### src/rtl/binary_game_pkg.sv
// Shared types and constants for the binary counting game controller.
package binary_game_pkg;
  localparam int         DIGIT_W   = 4;
  localparam logic [7:0] LFSR_SEED = 8'hA5;
  localparam logic [7:0] LFSR_TAPS = 8'b1011_1000;

  typedef enum logic [2:0] {IDLE, LOAD, SHOW, HIT, MISS, OVER} state_e;

  // Fibonacci step: shift left, feedback is the parity of the tapped bits.
  function automatic logic [7:0] lfsr_step(input logic [7:0] l);
    return {l[6:0], ^(l & LFSR_TAPS)};
  endfunction
endpackage

### src/rtl/game_tick_gen.sv
// Game tick divider; restart re-phases it so a tick lands TICK_DIV cycles after a state entry.
module game_tick_gen #(
  parameter int TICK_DIV = 10_000_000
) (
  input  logic clk,
  input  logic rst_n,
  input  logic restart,
  output logic tick
);
  localparam int            CW   = (TICK_DIV > 1) ? $clog2(TICK_DIV) : 1;
  localparam logic [CW-1:0] LAST = CW'(TICK_DIV - 1);

  logic [CW-1:0] cnt_q, cnt_d;

  assign tick = (cnt_q == LAST);

  always_comb begin
    cnt_d = cnt_q + CW'(1);
    if (restart || tick) cnt_d = '0;
  end

  always_ff @(posedge clk or negedge rst_n) begin
    if (!rst_n) cnt_q <= '0;
    else        cnt_q <= cnt_d;
  end
endmodule

### src/rtl/binary_game_controller.sv
// Round sequencer for the "count in binary" game: random target, timed match, scoring.
module binary_game_controller
  import binary_game_pkg::*;
#(
  parameter int TICK_DIV     = 10_000_000,
  parameter int ROUND_TICKS  = 10,
  parameter int RESULT_TICKS = 2,
  parameter int ROUNDS       = 9,
  parameter int MATCH_HOLD   = 1000
) (
  input  logic               clk,
  input  logic               rst_n,
  input  logic [DIGIT_W-1:0] sw,
  input  logic               start,
  output logic [DIGIT_W-1:0] digit,
  output logic               blank,
  output logic               led_hit,
  output logic               led_miss,
  output logic [3:0]         score,
  output logic [3:0]         round_num,
  output logic [3:0]         time_left,
  output logic               busy
);
  localparam int            MW        = $clog2(MATCH_HOLD + 1);
  localparam int            RW        = $clog2(RESULT_TICKS + 1);
  localparam logic [MW-1:0] HOLD_LAST = MW'(MATCH_HOLD - 1);
  localparam logic [RW-1:0] RES_LAST  = RW'(RESULT_TICKS - 1);

  logic [DIGIT_W-1:0] sw_m_q, sw_s_q;
  logic               start_m_q, start_s_q, start_r_q, start_p;
  logic [7:0]         lfsr_q, lfsr_d;
  state_e             state_q, state_d;
  logic [DIGIT_W-1:0] target_q, target_d;
  logic [3:0]         score_q, score_d, round_q, round_d, time_q, time_d;
  logic [MW-1:0]      match_q, match_d;
  logic [RW-1:0]      res_q, res_d;
  logic [DIGIT_W-1:0] digit_q, digit_d;
  logic               blank_q, blank_d, hit_q, hit_d, miss_q, miss_d, busy_q, busy_d;
  logic               tick, restart;
  logic               sw_eq;

  assign start_p = start_s_q & ~start_r_q;
  assign sw_eq   = (sw_s_q == target_q);
  assign restart = (state_d != state_q);
  assign lfsr_d  = lfsr_step(lfsr_q);

  game_tick_gen #(.TICK_DIV(TICK_DIV)) u_tick (
    .clk     (clk),
    .rst_n   (rst_n),
    .restart (restart),
    .tick    (tick)
  );

  always_comb begin
    state_d  = state_q;
    target_d = target_q;
    score_d  = score_q;
    round_d  = round_q;
    time_d   = time_q;
    match_d  = match_q;
    res_d    = res_q;
    unique case (state_q)
      IDLE, OVER: begin
        if (start_p) begin
          score_d = '0;
          round_d = 4'd1;
          state_d = LOAD;
        end
      end
      LOAD: begin
        // Never pick the value already on the switches: that would be a free hit.
        target_d = (lfsr_q[3:0] == sw_s_q) ? (lfsr_q[3:0] ^ 4'h1) : lfsr_q[3:0];
        time_d   = 4'(ROUND_TICKS);
        match_d  = '0;
        state_d  = SHOW;
      end
      SHOW: begin
        match_d = sw_eq ? match_q + MW'(1) : '0;
        if (tick) time_d = time_q - 4'd1;
        if (sw_eq && match_q == HOLD_LAST) begin
          score_d = (score_q == 4'hF) ? score_q : score_q + 4'd1;
          state_d = HIT;
        end else if (tick && time_q == 4'd1) begin
          state_d = MISS;
        end
      end
      HIT, MISS: begin
        if (tick) begin
          if (res_q == RES_LAST) begin
            if (round_q == 4'(ROUNDS)) state_d = OVER;
            else begin
              round_d = round_q + 4'd1;
              state_d = LOAD;
            end
          end else begin
            res_d = res_q + RW'(1);
          end
        end
      end
      default: state_d = IDLE;
    endcase
    if (restart)           res_d  = '0;
    if (state_d != SHOW)   time_d = '0;
  end

  // Outputs are decoded from next-state values so they register in step with the FSM.
  always_comb begin
    digit_d = '0;
    blank_d = 1'b1;
    busy_d  = 1'b0;
    unique case (state_d)
      SHOW, HIT, MISS: begin
        digit_d = target_d;
        blank_d = 1'b0;
        busy_d  = 1'b1;
      end
      OVER: begin
        digit_d = score_d;
        blank_d = 1'b0;
      end
      default: ;
    endcase
    hit_d  = (state_d == HIT);
    miss_d = (state_d == MISS);
  end

  always_ff @(posedge clk or negedge rst_n) begin
    if (!rst_n) begin
      sw_m_q    <= '0;
      sw_s_q    <= '0;
      start_m_q <= 1'b0;
      start_s_q <= 1'b0;
      start_r_q <= 1'b0;
      lfsr_q    <= LFSR_SEED;
      state_q   <= IDLE;
      target_q  <= '0;
      score_q   <= '0;
      round_q   <= '0;
      time_q    <= '0;
      match_q   <= '0;
      res_q     <= '0;
      digit_q   <= '0;
      blank_q   <= 1'b1;
      hit_q     <= 1'b0;
      miss_q    <= 1'b0;
      busy_q    <= 1'b0;
    end else begin
      sw_m_q    <= sw;
      sw_s_q    <= sw_m_q;
      start_m_q <= start;
      start_s_q <= start_m_q;
      start_r_q <= start_s_q;
      lfsr_q    <= lfsr_d;
      state_q   <= state_d;
      target_q  <= target_d;
      score_q   <= score_d;
      round_q   <= round_d;
      time_q    <= time_d;
      match_q   <= match_d;
      res_q     <= res_d;
      digit_q   <= digit_d;
      blank_q   <= blank_d;
      hit_q     <= hit_d;
      miss_q    <= miss_d;
      busy_q    <= busy_d;
    end
  end

  assign digit     = digit_q;
  assign blank     = blank_q;
  assign led_hit   = hit_q;
  assign led_miss  = miss_q;
  assign score     = score_q;
  assign round_num = round_q;
  assign time_left = time_q;
  assign busy      = busy_q;
endmodule

### config.mk
export PLATFORM = ihp-sg13g2
export DESIGN_NAME = binary_game_controller
export DESIGN_NICKNAME = d
export VERILOG_FILES = /design/src/rtl/binary_game_pkg.sv /design/src/rtl/game_tick_gen.sv /design/src/rtl/binary_game_controller.sv
export SDC_FILE = /design/constraint.sdc
export NUM_CORES = 1
export LEC_CHECK = 0
export BUFFER_PORTS_ARGS = -buffer_cell sg13g2_buf_4
export CORE_ASPECT_RATIO = 1.75
export CORE_MARGIN = 35
export CORE_UTILIZATION = 35
export CTS_BUF_LIST = sg13g2_buf_8
export DETAILED_ROUTE_END_ITERATION = 8
export MAX_ROUTING_LAYER = Metal4
export PLACE_DENSITY_LB_ADDON = 0.08
export RECOVER_POWER = 25
export SYNTH_ARGS = -nofsm -noshare
export SYNTH_HDL_FRONTEND = slang
export SYNTH_SLANG_ARGS = --single-unit
### constraint.sdc
create_clock -name clk -period 2.1 [get_ports clk]
set_clock_uncertainty 0.15 [all_clocks]
set_input_delay 0.105 -clock clk [delete_from_list [all_inputs] [get_ports clk]]
set_output_delay 0.105 -clock clk [all_outputs]
set_load 0.03 [all_outputs]
## After elaboration in Yosys (flattened, before gate mapping)

Index checks and enable logic that the tools add are counted.

| cells by class | value |
|---|---|
| reduce and logical (&&, ||, !) cells | 17 |
| equal/unequal tests | 25 |
| mux-type cells | 31 |
| bitwise gates (word level) | 3 |
| $add $sub $neg | 6 |

Operators by type and width:

| cell | number |
|---|---|
| $mux W4 | 10 |
| $pmux W4 S2 | 4 |
| $add A24 B1 Y24 const B | 1 |
| $eq A24 B24 Y1 const B | 1 |
| $mux W24 | 1 |
| $pmux W10 S2 | 1 |
| $mux W3 | 6 |
| $eq A3 B2 Y1 const B | 4 |
| $eq A3 B3 Y1 const B | 4 |
| $pmux W3 S4 | 1 |
| $add A10 B1 Y10 const B | 1 |
| $eq A10 B10 Y1 const B | 1 |
| $mux W10 | 1 |
| $add A4 B1 Y4 const B | 2 |
| $eq A4 B4 Y1 | 2 |
| $eq A4 B4 Y1 const B | 2 |
| $mux W2 | 4 |
| $ne A2 B2 Y1 const B | 4 |
| $reduce_bool A2 Y1 | 4 |
| $reduce_xor A8 Y1 | 1 |
| $reduce_and A5 Y1 | 1 |
| $eq A4 B1 Y1 const B | 1 |
| $reduce_or A2 Y1 | 2 |
| $reduce_or A4 Y1 | 1 |
| 18 further kinds | 22 |

| storage, ports and cells | value |
|---|---|
| input port bits | 7 |
| logic and storage cells | 101 |
| flip-flop bits (word level) | 82 |

## Depth between registers and ports, before layout

Gate-level depths: netlist of run 1.

| logic depth | value |
|---|---|
| depth in word-level cells | 8 |
| mapped depth | 10 |

## Cells and area by module

Synthesis of run 1 repeated with hierarchy kept, for this count alone.

| unflattened totals | value |
|---|---|
| cells, all modules | 413 |
| area, all modules | 7,471.5 um^2 |

By module, submodules not included:

| module | sequential area each (um^2) | cells an instance | area each (um^2) | times used |
|---|---|---|---|---|
| binary_game_controller | 2,841.4 | 275 | 4,976.7 | 1 |
| game_tick_gen | 1,175.7 | 138 | 2,494.8 | 1 |

## Least setup slack after synthesis of run 1

No wires, ideal clock.

| timing | value |
|---|---|
| path type | register to register |
| start point | register sw_s_q[3] |
| end point | register u_tick.cnt_q[7] |
| arrival | 1,437 ps |
| slack | 387 ps |
| data required time | 1,824 ps |
| setup time | 126 ps |
| clock period less this slack | 1,713 ps |
| buffers on the path | 1 |
| stages on the path, launching flop included | 9 |
| path through | dfrbpq_1 xnor2_1 nand4_1 or3_1 a221oi_1 mux2_1 nand3b_1 buf_4 nor3_2 |

| on the way | value |
|---|---|
| word-level cells in the longest chain between the ends | 7 |

RTL lines:

| element | RTL line | RTL |
|---|---|---|
| start: declaration | binary_game_controller.sv:29 | `logic [DIGIT_W-1:0] sw_m_q, sw_s_q;` |
| start signal: assignment | binary_game_controller.sv:149 | `sw_s_q <= sw_m_q;` |
| $eq A4 B4 Y1 | binary_game_controller.sv:43 | `assign sw_eq = (sw_s_q == target_q);` |
| $logic_and A1 B1 Y1 | binary_game_controller.sv:80 | `if (sw_eq && match_q == HOLD_LAST) begin` |
| $mux W3 | binary_game_controller.sv:80 |  |
| $pmux W3 S4 | binary_game_controller.sv:62 | `unique case (state_q)` |
| $ne A3 B3 Y1 | binary_game_controller.sv:44 | `assign restart = (state_d != state_q);` |
| $logic_or A1 B1 Y1 | game_tick_gen.sv:19 | `if (restart \|\| tick) cnt_d = '0;` |
| $mux W24 | game_tick_gen.sv:19 |  |
| named net u_tick.cnt_d[7] | game_tick_gen.sv:13 | `logic [CW-1:0] cnt_q, cnt_d;` |
| end signal: assignment | game_tick_gen.sv:24 | `else cnt_q <= cnt_d;` |
| end: declaration | game_tick_gen.sv:13 |  |

The timed path passes the listed nets, and every way through them passes these cells.
A chain may end at the register's enable or synchronous reset.

## Worst setup path after layout of run 1

| timing | value |
|---|---|
| start point | register match_q[7] |
| end point | register u_tick.cnt_q[6] |

| on the way | value |
|---|---|
| word-level cells in the longest chain between the ends | 7 |

RTL lines:

| element | RTL line | RTL |
|---|---|---|
| start: declaration | binary_game_controller.sv:35 | `logic [MW-1:0] match_q, match_d;` |
| start signal: assignment | binary_game_controller.sv:159 | `match_q <= match_d;` |
| $eq A10 B10 Y1 | binary_game_controller.sv:80 |  |
| $logic_and A1 B1 Y1 | binary_game_controller.sv:80 |  |
| $mux W3 | binary_game_controller.sv:80 |  |
| $pmux W3 S4 | binary_game_controller.sv:62 |  |
| $ne A3 B3 Y1 | binary_game_controller.sv:44 |  |
| $logic_or A1 B1 Y1 | game_tick_gen.sv:19 |  |
| $mux W24 | game_tick_gen.sv:19 |  |
| named net u_tick.cnt_d[6] | game_tick_gen.sv:13 |  |

The timed path passes the listed nets, and every way through them passes these cells.

==> summary.md, run 1 <==
| Metric | Value |
|---|---|
| Critical Path Slowest Stage Cell | a221oi_1 |
| HPWL Detailed | 10.1 mm |
| Crit share post-route | 0.907 |
| Pre-antenna DRT Iters | 4 |
| Top Usage Layer GRT | Metal2 |
| Clock latency on the worst-skew pair | 0.23 ns |
| Cts bufs inserted | 17 |
| WL Metal3 | 4.47 mm |
| Hold Violations, Final | 0 |
| Final nets | 473 |
| Clock power share | 0.284 |
| Main combinational cell family by area after synthesis | simple AND/OR/NAND/NOR gates |
| Cell variety after synth | 33 |
| Crit path time final | 1.90 ns |
| Mapped cell area | 0.00710 sq mm |
| Metal4 Track Usage GR | 0.00117 |
| Tap Count | 0 |
| Antenna Nets Post-Route | 0 |
| Starting DRT DRC Count | 146 |
| Synthesized net count | 402 |
| Synth warnings | 1 |
| Max-fanout violation count | 1 |
| Metal4 WL | 544 microns |
| Critical Path AT | 1.86 ns |
| Mux cell area share after synthesis | 0.0230 |
| Number of global-route vias before repair | 2998 |
| Critical path startpoint | match_q[7]$_DFFE_PN0P_ |
| #FFs+latches synth | 82 |
| Area added between synthesis and finish | 14.0% |
| Max-slew headroom | 0.878 |
| Post-synthesis xor/xnor area fraction | 0.0920 |
| GPL Wtd Cong | 0.590 |
| Starting Density | 0.357 |
| RSZ-0062 raised after global routing | no |
| Top FF cell, synth | dfrbpq_1 |
| Hold Path Class | register to register |
| Critical setup path kind | register to register |
| DIE HEIGHT | 258 microns |
| Status | complete, but fails checks |
| CP Max Fanout | 8 |
| Initial antenna violation count | 0 |
| Sw frac | 0.192 |
| Row count | 49 |
| WL Metal2 | 8.14 mm |
| Sequential area share after synthesis | 0.566 |
| Crit start category | register |
| CTS tree | built |
| Total leakage power | 776 nW |
| Final hold slack | 0.0424 ns |
| Post-DR vias/cell | 6.15 |
| Fillers | 1242 |
| Internal Pwr Total | 2.95 mW |
| Sequential Power Share | 0.623 |
| Routed wire per std cell | 27.5 microns |
| Critical path, cell by cell | nand4_1, or3_1, or3_1, a221oi_1, mux2_1, nand3b_1, buf_2, nor2_1 |
| Clock-pin slew on the worst setup and hold paths | 0.03 ns |
| Placement Setup Slack | 0.104 ns |
| # DRC | 0 |
| Clk sinks | 82 |
| Setup_tns | 0 ns |
| Max Slew Vio Count | 0 |
| Top Ports | 27 |
| Post-synthesis compound-gate area fraction | 0.0455 |
| Max Root-Sink Buffers | 2 |
| # Max-Cap Violations | 0 |
| Worst slew pin tran | 0.305 ns |
| Crit path largest cell delay | 0.22 ns |
| Die W | 178 microns |
| Diodes inserted | 0 |
| Maximum VDD drop | 8.31 mV |
| Routing usage on Metal2 | 0.119 |
| Die area | 0.0459 sq mm |
| Violated checks | max-fanout violations |
| Vias | 2942 |
| Largest net degree at the start of global routing | 17 |
| Cells after synthesis | 395 |
| Grt Metal3 use | 0.0519 |
| Detailed Route WL | 13.1 mm |
| Share of cells above drive strength 1 | 0.0753 |
| First-pass GRT wire length | 20.4 mm |
| Clock Tree Root | buf_8 |
| Combinational share of power | 0.093 |
| R2R Setup Slk | 0.20 ns |
| Crit path max-delay family | simple AND/OR/NAND/NOR gates |
| H-tree levels | 4 |
| Core area | 0.0199 sq mm |
| Switch Pwr | 0.700 mW |
| Post-synthesis simple-gate area fraction | 0.242 |
| R2r startpoint | match_q[7]$_DFFE_PN0P_ |
| IO Port Bufs | 26 |
| Worst Setup End Kind | register |
| PD cells | 451 mW/mm^2 |
| Avg Cell Area, Syn | 18.0 sq um |
| CP dominant cell by count | or3_1 |
| Final Worst Setup Slack | 0.195 ns |
| GR Util All Layers | 0.0568 |
| Highest clock rate | 0.525 GHz |
| WP data required | 2.05 ns |
| Hold wc startpoint | start_m_q$_DFF_PN0_ |
| Gr ovfl total | 0 |
| Final setup viols | 0 |
| Buffers & Inverters on Critical Path | 1 |
## worst register-to-register path: stages, from the launching register on
cell	delay [ns]
dfrbpq_1	0.20
nand4_1	0.18
or3_1	0.19
or3_1	0.18
a221oi_1	0.22
mux2_1	0.22
nand3b_1	0.19
buf_2	0.17
nor2_1	0.07
## path summary, 6_finish.rpt
| kind | endpoint | depth (start not counted) |
|---|---|---|
| setup reg to reg | u_tick.cnt_q[6]$_DFF_PN0_ | 8 |
| setup / recovery | u_tick.cnt_q[6]$_DFF_PN0_ | 8 |
| min in group asynchronous | sw_m_q[0]$_DFF_PN0_ | 2 |
| max in group asynchronous | round_num[2]$_DFFE_PN0P_ | 5 |
| hold / removal | start_s_q$_DFF_PN0_ | 0 |
| hold reg to reg | start_s_q$_DFF_PN0_ | 0 |
## placed cells by master (no fill, tap or decap), drive strengths merged, types with 3 or more instances in the layout
master / n
dfrbpq: 82
nand4: 12
or4: 5
nand2b: 13
dlygate4sd3: 6
inv: 40
nor2: 56
nand3: 22
nor3: 8
mux2: 9
xnor2: 29
nor4: 11
or3: 3
dlygate4sd2: 5
o21ai: 17
xor2: 16
and2: 9
nor2b: 5
nand2: 33
buf: 66
and3: 3
a21oi: 13
or2: 7
## layer usage
metal | share of wire | vias up
Metal5 | 0 | -
Metal4 | 0.041 | 0
Metal3 | 0.34 | 68
Metal2 | 0.62 | 1329
Metal1 | - | 1545
## registers in the layout (all words and copies together), names as in the netlist, 2 cells and up
register and count:
u_tick.cnt_q 24, sw_s_q 4, state_q 3, score 4
match_q 10, time_left 4, res_q 2, target_q 4
round_num 4, sw_m_q 4, digit 4, lfsr_q 8
## Yosys cell counts (3+ instances only)
master,instances,area (sq um)
and2_1,9,81.6
or4_1,5,72.6
buf_4,3,43.5
nor4_1,10,109
o21ai_1,17,154
xnor2_1,29,421
nor2_1,56,406
buf_1,4,29.0
a21oi_1,13,118
xor2_1,16,232
nand2b_1,13,118
nand2_1,31,225
or2_1,7,63.5
dfrbpq_1,82,4020
nand4_1,12,131
nand3_1,22,200
nor2b_1,5,45.4
mux2_1,9,163
or3_1,3,38.1
nor3_1,6,54.4
and3_1,3,38.1
inv_1,25,136
## metrics by stage
| step | util | area, sq um | cells | total power [mW] |
|---|---|---|---|---|
| 4_1_cts | 0.410 | 8160 | 476 | 3.71 |
| 3_3_place_gp | 0.381 | 7590 | 439 | 2.64 |
| 3_5_place_dp | 0.381 | 7590 | 439 | 2.65 |
| 2_1_floorplan | - | 7100 | 395 | 2.49 |
| 6_report | 0.406 | 8090 | 478 | 3.65 |
| 5_1_grt | 0.406 | 8090 | 478 | 3.80 |
## what timing repair did
action                                  4_1_cts  5_1_grt
endpoints found under the setup margin        0       15
hold buffers                                  6        0
hold endpoints to repair                     10        0
resized for setup                             0        1
setup buffers                                 0        2
## power by group through the flow
stage / Clock (mW) / Combinational (mW) / Sequential, mW
detailed placement: 0 / 0.355 / 2.29
global placement: 0 / 0.350 / 2.29
CTS: 1.08 / 0.362 / 2.27
finish: 1.04 / 0.339 / 2.27
floorplan: 0 / 0.186 / 2.31
global route: 1.14 / 0.382 / 2.28
## layout make-up
cell class	instances	area [sq um]	share of cell area
clock buffer	17	401	0.0496
timing repair buffer	60	597	0.0738
sequential	82	4020	0.496
inverter	26	147	0.0182
multi-input combinational	279	2850	0.353
clock inverter	14	76.2	0.00942
## cells by family (layout without fill, tap and decap cells)
group | after synthesis | count (layout)
buffers and inverters | 34 | 117
multiplexers | 9 | 9
AO/OA/AOI/OAI | 34 | 34
flip-flops | 82 | 82
XOR/XNOR | 45 | 45
AND/OR/NAND/NOR | 191 | 191
Power figures use the tool's default switching activity.
==> inputs of run 2 (changes only) <==
--- a/config.mk
+++ b/config.mk
@@ -6,7 +6,7 @@
 export NUM_CORES = 1
 export LEC_CHECK = 0
 export BUFFER_PORTS_ARGS = -buffer_cell sg13g2_buf_4
-export CORE_ASPECT_RATIO = 1.75
+export CORE_ASPECT_RATIO = 1.25
 export CORE_MARGIN = 35
 export CORE_UTILIZATION = 35
 export CTS_BUF_LIST = sg13g2_buf_8
@@ -14,6 +14,7 @@
 export MAX_ROUTING_LAYER = Metal4
 export PLACE_DENSITY_LB_ADDON = 0.08
 export RECOVER_POWER = 25
+export SLEW_MARGIN = 10
 export SYNTH_ARGS = -nofsm -noshare
 export SYNTH_HDL_FRONTEND = slang
 export SYNTH_SLANG_ARGS = --single-unit
==> run 2 against run 1 <==
  * The run still ends with max-fanout violations unresolved
  * Non-clock buffer count grew 12
  * Maximum frequency increased by 1.7%
  * Core utilization increased by 0.84 points
  * Critical path type unchanged
  * Largest cell class unchanged
  * Highest routed layer unchanged
==> summary.md, run 2 (synthesis results as in run 1) <==
| Metric | Value |
|---|---|
| Status | complete, but fails checks (unchanged) |
| Detailed Route WL | 11.9 mm (was 13.1 mm) |
| H-tree levels | 4 (unchanged) |
| Tap Count | 0 (unchanged) |
| Crit start category | register (unchanged) |
| Share of cells above drive strength 1 | 0.0755 (was 0.0753) |
| Hold Path End | sw_s_q[3]$_DFF_PN0_ (was start_s_q$_DFF_PN0_) |
| Row count | 41 (was 49) |
| CTS tree | built (unchanged) |
| Top Ports | 27 (unchanged) |
| Max FFs per register | 24 (unchanged) |
| Die area | 0.0452 sq mm (was 0.0459 sq mm) |
| Worst R2R Path Depth | 9 (was 8) |
| Crit path max-delay family | simple AND/OR/NAND/NOR gates (unchanged) |
| Min-Delay Path Depth | 0 (unchanged) |
| Crit path time final | 1.87 ns (was 1.90 ns) |
| Max-fanout violation count | 1 (unchanged) |
| Largest net degree at the start of global routing | 17 (unchanged) |
| Starting Density | 0.360 (was 0.357) |
| Critical path, cell by cell | or4_1, nor4_1, nand4_1, buf_2, mux2_1, o21ai_1, nand3b_1, buf_2, nor2_1 (was nand4_1, or3_1, or3_1, a221oi_1, mux2_1, nand3b_1, buf_2, nor2_1) |
| Critical Path Slowest Stage Cell | or4_1 (was a221oi_1) |
| Worst Setup End Kind | register (unchanged) |
| Crit share post-route | 0.892 (was 0.907) |
| Violated checks | max-fanout violations (unchanged) |
| CP Max Fanout | 7 (was 8) |
| Post-DR vias/cell | 5.84 (was 6.15) |
| Core area | 0.0197 sq mm (was 0.0199 sq mm) |
| Final Core Density | 0.415 (was 0.406) |
| CP dominant cell by count | buf_2 (was or3_1) |
| GPL Wtd Cong | 0.596 (was 0.590) |
| Max Slew Vio Count | 0 (unchanged) |
| Crit path largest cell delay | 0.21 ns (was 0.22 ns) |
| Max-slew headroom | 0.872 (was 0.878) |
| R2r endpoint | u_tick.cnt_q[4]$_DFF_PN0_ (was u_tick.cnt_q[6]$_DFF_PN0_) |
| # DRC | 0 (unchanged) |
| Pre-antenna DRT Iters | 4 (unchanged) |
| Area added between synthesis and finish | 15.2% (was 14.0%) |
| Critical Path AT | 1.83 ns (was 1.86 ns) |
| Largest registers | u_tick.cnt_q: 24 flops, match_q: 10 flops, lfsr_q: 8 flops (unchanged) |
| Buffers & Inverters on Critical Path | 2 (was 1) |
| Hold Violations, Final | 0 (unchanged) |
| Clock Tree Root | buf_8 (unchanged) |
| Hold wc startpoint | sw_m_q[3]$_DFF_PN0_ (was start_m_q$_DFF_PN0_) |
| DIE HEIGHT | 229 microns (was 258 microns) |
| Max Root-Sink Buffers | 2 (unchanged) |
| Number of gates resized after CTS | 0 (unchanged) |
| Critical setup path kind | register to register (unchanged) |
| Number of global-route vias before repair | 2959 (was 2998) |
| R2r startpoint | u_tick.cnt_q[17]$_DFF_PN0_ (was match_q[7]$_DFFE_PN0P_) |
| Largest Register | u_tick.cnt_q (unchanged) |
| Most frequent cells in the layout | 82 x dfrbpq_1, 56 x nor2_1, 48 x buf_1, 39 x inv_1, 31 x nand2_1 (was 82 x dfrbpq_1, 56 x nor2_1, 39 x inv_1, 37 x buf_1, 31 x nand2_1) |
| # Max-Cap Violations | 0 (unchanged) |
| GR Util All Layers | 0.0514 (was 0.0568) |
| Clk sinks | 82 (unchanged) |
| Cts bufs inserted | 17 (unchanged) |
| Antenna Nets Post-Route | 0 (unchanged) |
| Worst slew pin tran | 0.320 ns (was 0.305 ns) |
| Gr ovfl total | 0 (unchanged) |
| Total leakage power | 760 nW (was 776 nW) |
| Commonest non-fill, non-tap cell in the layout | dfrbpq_1 (unchanged) |
| Clock-pin slew on the worst setup and hold paths | 0.03 ns (about the same) |
| IO Port Bufs | 26 (unchanged) |
| Diodes inserted | 0 (unchanged) |
| R2R Setup Slk | 0.23 ns (was 0.20 ns) |
| Vias | 2861 (was 2942) |
| Die W | 197 microns (was 178 microns) |
| WP data required | 2.06 ns (was 2.05 ns) |
| Initial antenna violation count | 0 (unchanged) |
| RSZ-0062 raised after global routing | no (unchanged) |
| Maximum VDD drop | 12.0 mV (was 8.31 mV) |
| HPWL Detailed | 9.14 mm (was 10.1 mm) |
| Fillers | 1201 (was 1242) |
| Clock latency on the worst-skew pair | 0.23 ns (about the same) |
| Hold Path Class | register to register (unchanged) |
| Starting DRT DRC Count | 108 (was 146) |
| First-pass GRT wire length | 19.0 mm (was 20.4 mm) |
| Routed wire per std cell | 24.3 microns (was 27.5 microns) |
| Highest clock rate | 0.534 GHz (was 0.525 GHz) |
| Final nets | 485 (was 473) |
| Final setup viols | 0 (unchanged) |
| Setup_tns | 0 ns (unchanged) |
| PD cells | 446 mW/mm^2 (was 451 mW/mm^2) |
## run 2: cell count changes in the layout (fill, tap and decap cells not counted)
cell,previous run,this run
buf_1,37,48
buf_2,3,5
buf_4,9,8
## run 2: power by group
group / internal (mW) / switching (mW)
clock: 0.609 / 0.423
combinational: 0.141 / 0.207
sequential: 2.21 / 0.0587
## run 2: cell type report
type | count | area [sq um] | share of cell area
Sequential cell | 82 | 4020 | 0.491
Multi-Input combinational cell | 279 | 2850 | 0.349
Inverter | 26 | 147 | 0.0180
Clock inverter | 14 | 76.2 | 0.00932
Clock buffer | 17 | 401 | 0.0490
Timing Repair Buffer | 72 | 680 | 0.0832
## run 2: metrics by stage
stage / cells / hold slack, ns / setup WS [ns] / total power, mW / instance area [sq um]
6_report: 490 / 0.0435 / 0.228 / 3.65 / 8180
5_1_grt: 490 / 0.0449 / 0.0135 / 3.79 / 8180
4_1_cts: 485 / 0.0432 / 0.104 / 3.70 / 8240
3_5_place_dp: 448 / 0.0342 / 0.122 / 2.64 / 7660
3_3_place_gp: 448 / 0.0351 / 0.188 / 2.64 / 7660
2_1_floorplan: 395 / -0.0128 / 0.387 / 2.49 / 7100
## run 2: how the worst max path moves through the flow
stage                     cells past startpoint                        end  slack [ns]                       start
after floorplan                               8  u_tick.cnt_q[7]$_DFF_PN0_        0.39         sw_s_q[3]$_DFF_PN0_
after global placement                        8  u_tick.cnt_q[1]$_DFF_PN0_        0.19  u_tick.cnt_q[17]$_DFF_PN0_
after global routing                          9  u_tick.cnt_q[1]$_DFF_PN0_        0.01  u_tick.cnt_q[17]$_DFF_PN0_
final                                         9  u_tick.cnt_q[4]$_DFF_PN0_        0.23  u_tick.cnt_q[17]$_DFF_PN0_
after detailed placement                      8  u_tick.cnt_q[1]$_DFF_PN0_        0.12  u_tick.cnt_q[17]$_DFF_PN0_
after CTS                                     8  u_tick.cnt_q[1]$_DFF_PN0_        0.10  u_tick.cnt_q[17]$_DFF_PN0_
## run 2: timing repair
action | 4_1_cts | 5_1_grt
hold buffers | 6 | 0
endpoints found under the setup margin | 0 | 8
hold endpoints to repair | 6 | 0
setup buffers | 0 | 5
## run 2: layer usage
layer / vias to the layer above / share of wire / routed length (microns) / track usage
Metal2: 1264 / 0.59 / 6990 / 0.0980
Metal3: 24 / 0.40 / 4770 / 0.0552
Metal4: 0 / 0.011 / 133 / 0
Metal1: 1573 / - / - / -
Metal5: - / 0 / 0 / -
==> inputs of run 3 (changes only) <==
--- a/config.mk
+++ b/config.mk
@@ -5,6 +5,7 @@
 export SDC_FILE = /design/constraint.sdc
 export NUM_CORES = 1
 export LEC_CHECK = 0
+export ABC_AREA = 1
 export BUFFER_PORTS_ARGS = -buffer_cell sg13g2_buf_4
 export CORE_ASPECT_RATIO = 1.25
 export CORE_MARGIN = 35
==> run 3 against run 2 <==
  * The run still ends with max-fanout violations unresolved
  * Critical path type unchanged
  * Worst hold slack got worse by 0.0014 ns
  * Global-route usage down 0.29 points
  * Clock-buffer cell count unchanged
  * Non-clock buffer count fell by 10
  * Sequential power rose by 8%
  * Via count decreased by 4.9%
  * Combinational power up 140%
  * Clock power is essentially flat
==> summary.md, run 3 <==
| Metric | Value |
|---|---|
| # DRC | 0 (unchanged) |
| Critical setup path kind | register to register (unchanged) |
| Hold Path Class | register to register (unchanged) |
| Clock latency on the worst-skew pair | 0.23 ns (about the same) |
| Worst slew pin tran | 0.263 ns (was 0.320 ns) |
| Die area | 0.0440 sq mm (was 0.0452 sq mm) |
| Area leader, netlist | dfrbpq_1 (unchanged) |
| Diodes inserted | 0 (unchanged) |
| Final setup viols | 0 (unchanged) |
| Synth warnings | 1 (unchanged) |
| Vias | 2721 (was 2861) |
| Multi-input gate area | 0.00240 sq mm (was 0.00285 sq mm) |
| Antenna Nets Post-Route | 0 (unchanged) |
| Tap Count | 0 (unchanged) |
| Clk sinks | 82 (unchanged) |
| Most frequent cells in the layout | 82 x dfrbpq_1, 74 x inv_1, 64 x nand2_1, 63 x nor2_1, 28 x buf_1 (was 82 x dfrbpq_1, 56 x nor2_1, 48 x buf_1, 39 x inv_1, 31 x nand2_1) |
| HPWL Detailed | 8.49 mm (was 9.14 mm) |
| Final nets | 495 (was 485) |
| Commonest non-fill, non-tap cell in the layout | dfrbpq_1 (unchanged) |
| Detailed Route WL | 11.0 mm (was 11.9 mm) |
| Cells after synthesis | 411 (was 395) |
| Largest Register | u_tick.cnt_q (unchanged) |
| Gr ovfl total | 0 (unchanged) |
| Worst setup path endpoint | u_tick.cnt_q[20]$_DFF_PN0_ (was u_tick.cnt_q[4]$_DFF_PN0_) |
| GR Util All Layers | 0.0485 (was 0.0514) |
| Design Power | 4.32 mW (was 3.65 mW) |
| Avg Cell Area, Syn | 16.6 sq um (was 18.0 sq um) |
| Number of gates resized after CTS | 0 (unchanged) |
| Clock-pin slew on the worst setup and hold paths | 0.03 ns (about the same) |
| Pre-antenna DRT Iters | 4 (unchanged) |
| PD cells | 545 mW/mm^2 (was 446 mW/mm^2) |
| Number of global-route vias before repair | 2825 (was 2959) |
| Share of cells above drive strength 1 | 0.102 (was 0.0755) |
| Clock Tree Root | buf_8 (unchanged) |
| # Max-Cap Violations | 0 (unchanged) |
| Top cell type's share of synthesized area | 0.590 (was 0.566) |
| IO Port Bufs | 26 (unchanged) |
| Core area | 0.0188 sq mm (was 0.0197 sq mm) |
| Largest net degree at the start of global routing | 17 (unchanged) |
| Max-fanout violation count | 1 (unchanged) |
| Die W | 195 microns (was 197 microns) |
| Total leakage power | 710 nW (was 760 nW) |
| Post-synthesis xor/xnor area fraction | 0.0575 (was 0.0920) |
| Highest clock rate | 0.533 GHz (was 0.534 GHz) |
| Cell variety after synth | 27 (was 33) |
| Worst Setup End Kind | register (unchanged) |
| R2r endpoint | u_tick.cnt_q[20]$_DFF_PN0_ (was u_tick.cnt_q[4]$_DFF_PN0_) |
| RSZ-0062 raised after global routing | no (unchanged) |
| Worst R2R Path Depth | 10 (was 9) |
| Sequential area share after synthesis | 0.590 (was 0.566) |
| Largest registers | u_tick.cnt_q: 24 flops, match_q: 10 flops, lfsr_q: 8 flops (unchanged) |
| DIE HEIGHT | 226 microns (was 229 microns) |
| Max FFs per register | 24 (unchanged) |
| Max Slew Vio Count | 0 (unchanged) |
| Initial antenna violation count | 0 (unchanged) |
| Cts bufs inserted | 17 (unchanged) |
| Top Ports | 27 (unchanged) |
| Post-synthesis compound-gate area fraction | 0.0578 (was 0.0455) |
| Crit start category | register (unchanged) |
| CP Max Fanout | 7 (unchanged) |
| GPL Wtd Cong | 0.604 (was 0.596) |
| Post-DR vias/cell | 5.44 (was 5.84) |
| First-pass GRT wire length | 17.8 mm (was 19.0 mm) |
| FF+latch area | 0.00402 sq mm (unchanged) |
| Starting Density | 0.362 (was 0.360) |
| Mux cell area share after synthesis | 0.00266 (was 0.0230) |
| Largest cells by area after synthesis | dfrbpq_1 59%, nand2_1 6.8%, nor2_1 6.7% (was dfrbpq_1 57%, xnor2_1 5.9%, nor2_1 5.7%) |
| WP data required | 2.06 ns (about the same) |
| R2R Setup Slk | 0.23 ns (about the same) |
| Fillers | 1179 (was 1201) |
| Most frequent cells after synthesis | 82 x dfrbpq_1, 64 x nand2_1, 63 x nor2_1, 60 x inv_1, 24 x xnor2_1 (was 82 x dfrbpq_1, 56 x nor2_1, 31 x nand2_1, 29 x xnor2_1, 25 x inv_1) |
| Starting DRT DRC Count | 118 (was 108) |
| Mapped cell area | 0.00681 sq mm (was 0.00710 sq mm) |
| Crit share post-route | 0.893 (was 0.892) |
| Synthesized net count | 418 (was 402) |
| Violated checks | max-fanout violations (unchanged) |
| Setup_tns | 0 ns (unchanged) |
| Max Root-Sink Buffers | 2 (unchanged) |
| Status | complete, but fails checks (unchanged) |
| Routed wire per std cell | 21.9 microns (was 24.3 microns) |
| Critical Path AT | 1.84 ns (was 1.83 ns) |
| Hold Violations, Final | 0 (unchanged) |
| R2r startpoint | u_tick.cnt_q[0]$_DFF_PN0_ (was u_tick.cnt_q[17]$_DFF_PN0_) |
| H-tree levels | 4 (unchanged) |
| #FFs+latches synth | 82 (unchanged) |
| Post-synthesis simple-gate area fraction | 0.234 (was 0.242) |
| Critical path startpoint | u_tick.cnt_q[0]$_DFF_PN0_ (was u_tick.cnt_q[17]$_DFF_PN0_) |
| Crit path time final | 1.87 ns (about the same) |
| Main combinational cell family by area after synthesis | simple AND/OR/NAND/NOR gates (unchanged) |
| Max-slew headroom | 0.895 (was 0.872) |
| Most common cell in the netlist | dfrbpq_1 (unchanged) |
| Maximum VDD drop | 9.41 mV (was 12.0 mV) |
| CTS tree | built (unchanged) |
| Top FF cell, synth | dfrbpq_1 (unchanged) |
| Row count | 40 (was 41) |
| Area added between synthesis and finish | 16.3% (was 15.2%) |
==> run 3: changes by cell type after synthesis, moves of 8 or more <==
cell,change
nor3_1,+8
nand2_1,+33
nor4_1,-10
a21oi_1,+10
mux2_1,-8
inv_1,+35
xor2_1,-13
==> run 3: logic make-up (layout without fill, tap and decap cells) <==
group | count (synthesis) | count (layout)
muxes | 1 | 1
buffers and inverters | 65 | 154
and+or+nand+nor | 194 | 194
AOI/OAI and AO/OA | 42 | 42
DFF | 82 | 82
xor gates and xnor gates | 27 | 27
==> run 3: timing repair <==
action,CTS,global route
endpoints found under the hold margin,5,0
setup buffers,0,1
hold buffers,5,0
setup endpoints to repair,0,18
==> run 3: critical path, stage by stage, from the launching register on <==
cell	delay (ns)
dfrbpq_1	0.21
nand2_2	0.09
nor3_2	0.10
nand4_1	0.10
buf_1	0.16
nor3_2	0.15
nand4_1	0.25
nor3_2	0.27
nand2_1	0.11
xor2_1	0.12
nor2_2	0.06
==> run 3: report_power, final <==
group | internal (mW) | switching [mW] | total, mW
logic | 0.330 | 0.509 | 0.839
clock network | 0.609 | 0.412 | 1.02
registers | 2.38 | 0.0840 | 2.46
==> run 3: per-layer routing <==
metal | routed length (microns) | track usage
Metal3 | 4480 | 0.0532
Metal2 | 6410 | 0.0911
Metal4 | 66 | 0
Metal5 | 0 | -
==> run 3: how the worst min path moves through the flow <==
stage	start	to	slack (ns)	cells after the start
after global placement	start_m_q$_DFF_PN0_	start_s_q$_DFF_PN0_	0.03	0
after detailed placement	start_m_q$_DFF_PN0_	start_s_q$_DFF_PN0_	0.03	0
after floorplan	start	start_m_q$_DFF_PN0_	-0.01	0
after global routing	sw_m_q[2]$_DFF_PN0_	sw_s_q[2]$_DFF_PN0_	0.05	0
final	start_m_q$_DFF_PN0_	start_s_q$_DFF_PN0_	0.04	0
after CTS	sw_m_q[3]$_DFF_PN0_	sw_s_q[3]$_DFF_PN0_	0.04	0
==> run 3: final cells by class <==
cell class              count  area share
clock inverters            14     0.00962
inverters                  61      0.0422
clock buffers              17      0.0506
flip-flops and latches     82       0.507
multi-input cells         264       0.303
repair buffers             62      0.0877
==> run 3: through the flow <==
stage	utilization	cell area [sq um]	cells	hold WS, ns	worst slack, ns
3_5_place_dp	0.391	7350	463	0.0342	0.142
6_report	0.421	7920	500	0.0421	0.225
5_1_grt	0.421	7920	500	0.0467	0.0544
2_1_floorplan	-	6810	411	-0.0128	0.245
3_3_place_gp	0.391	7350	463	0.0346	0.131
4_1_cts	0.421	7910	499	0.0433	0.130
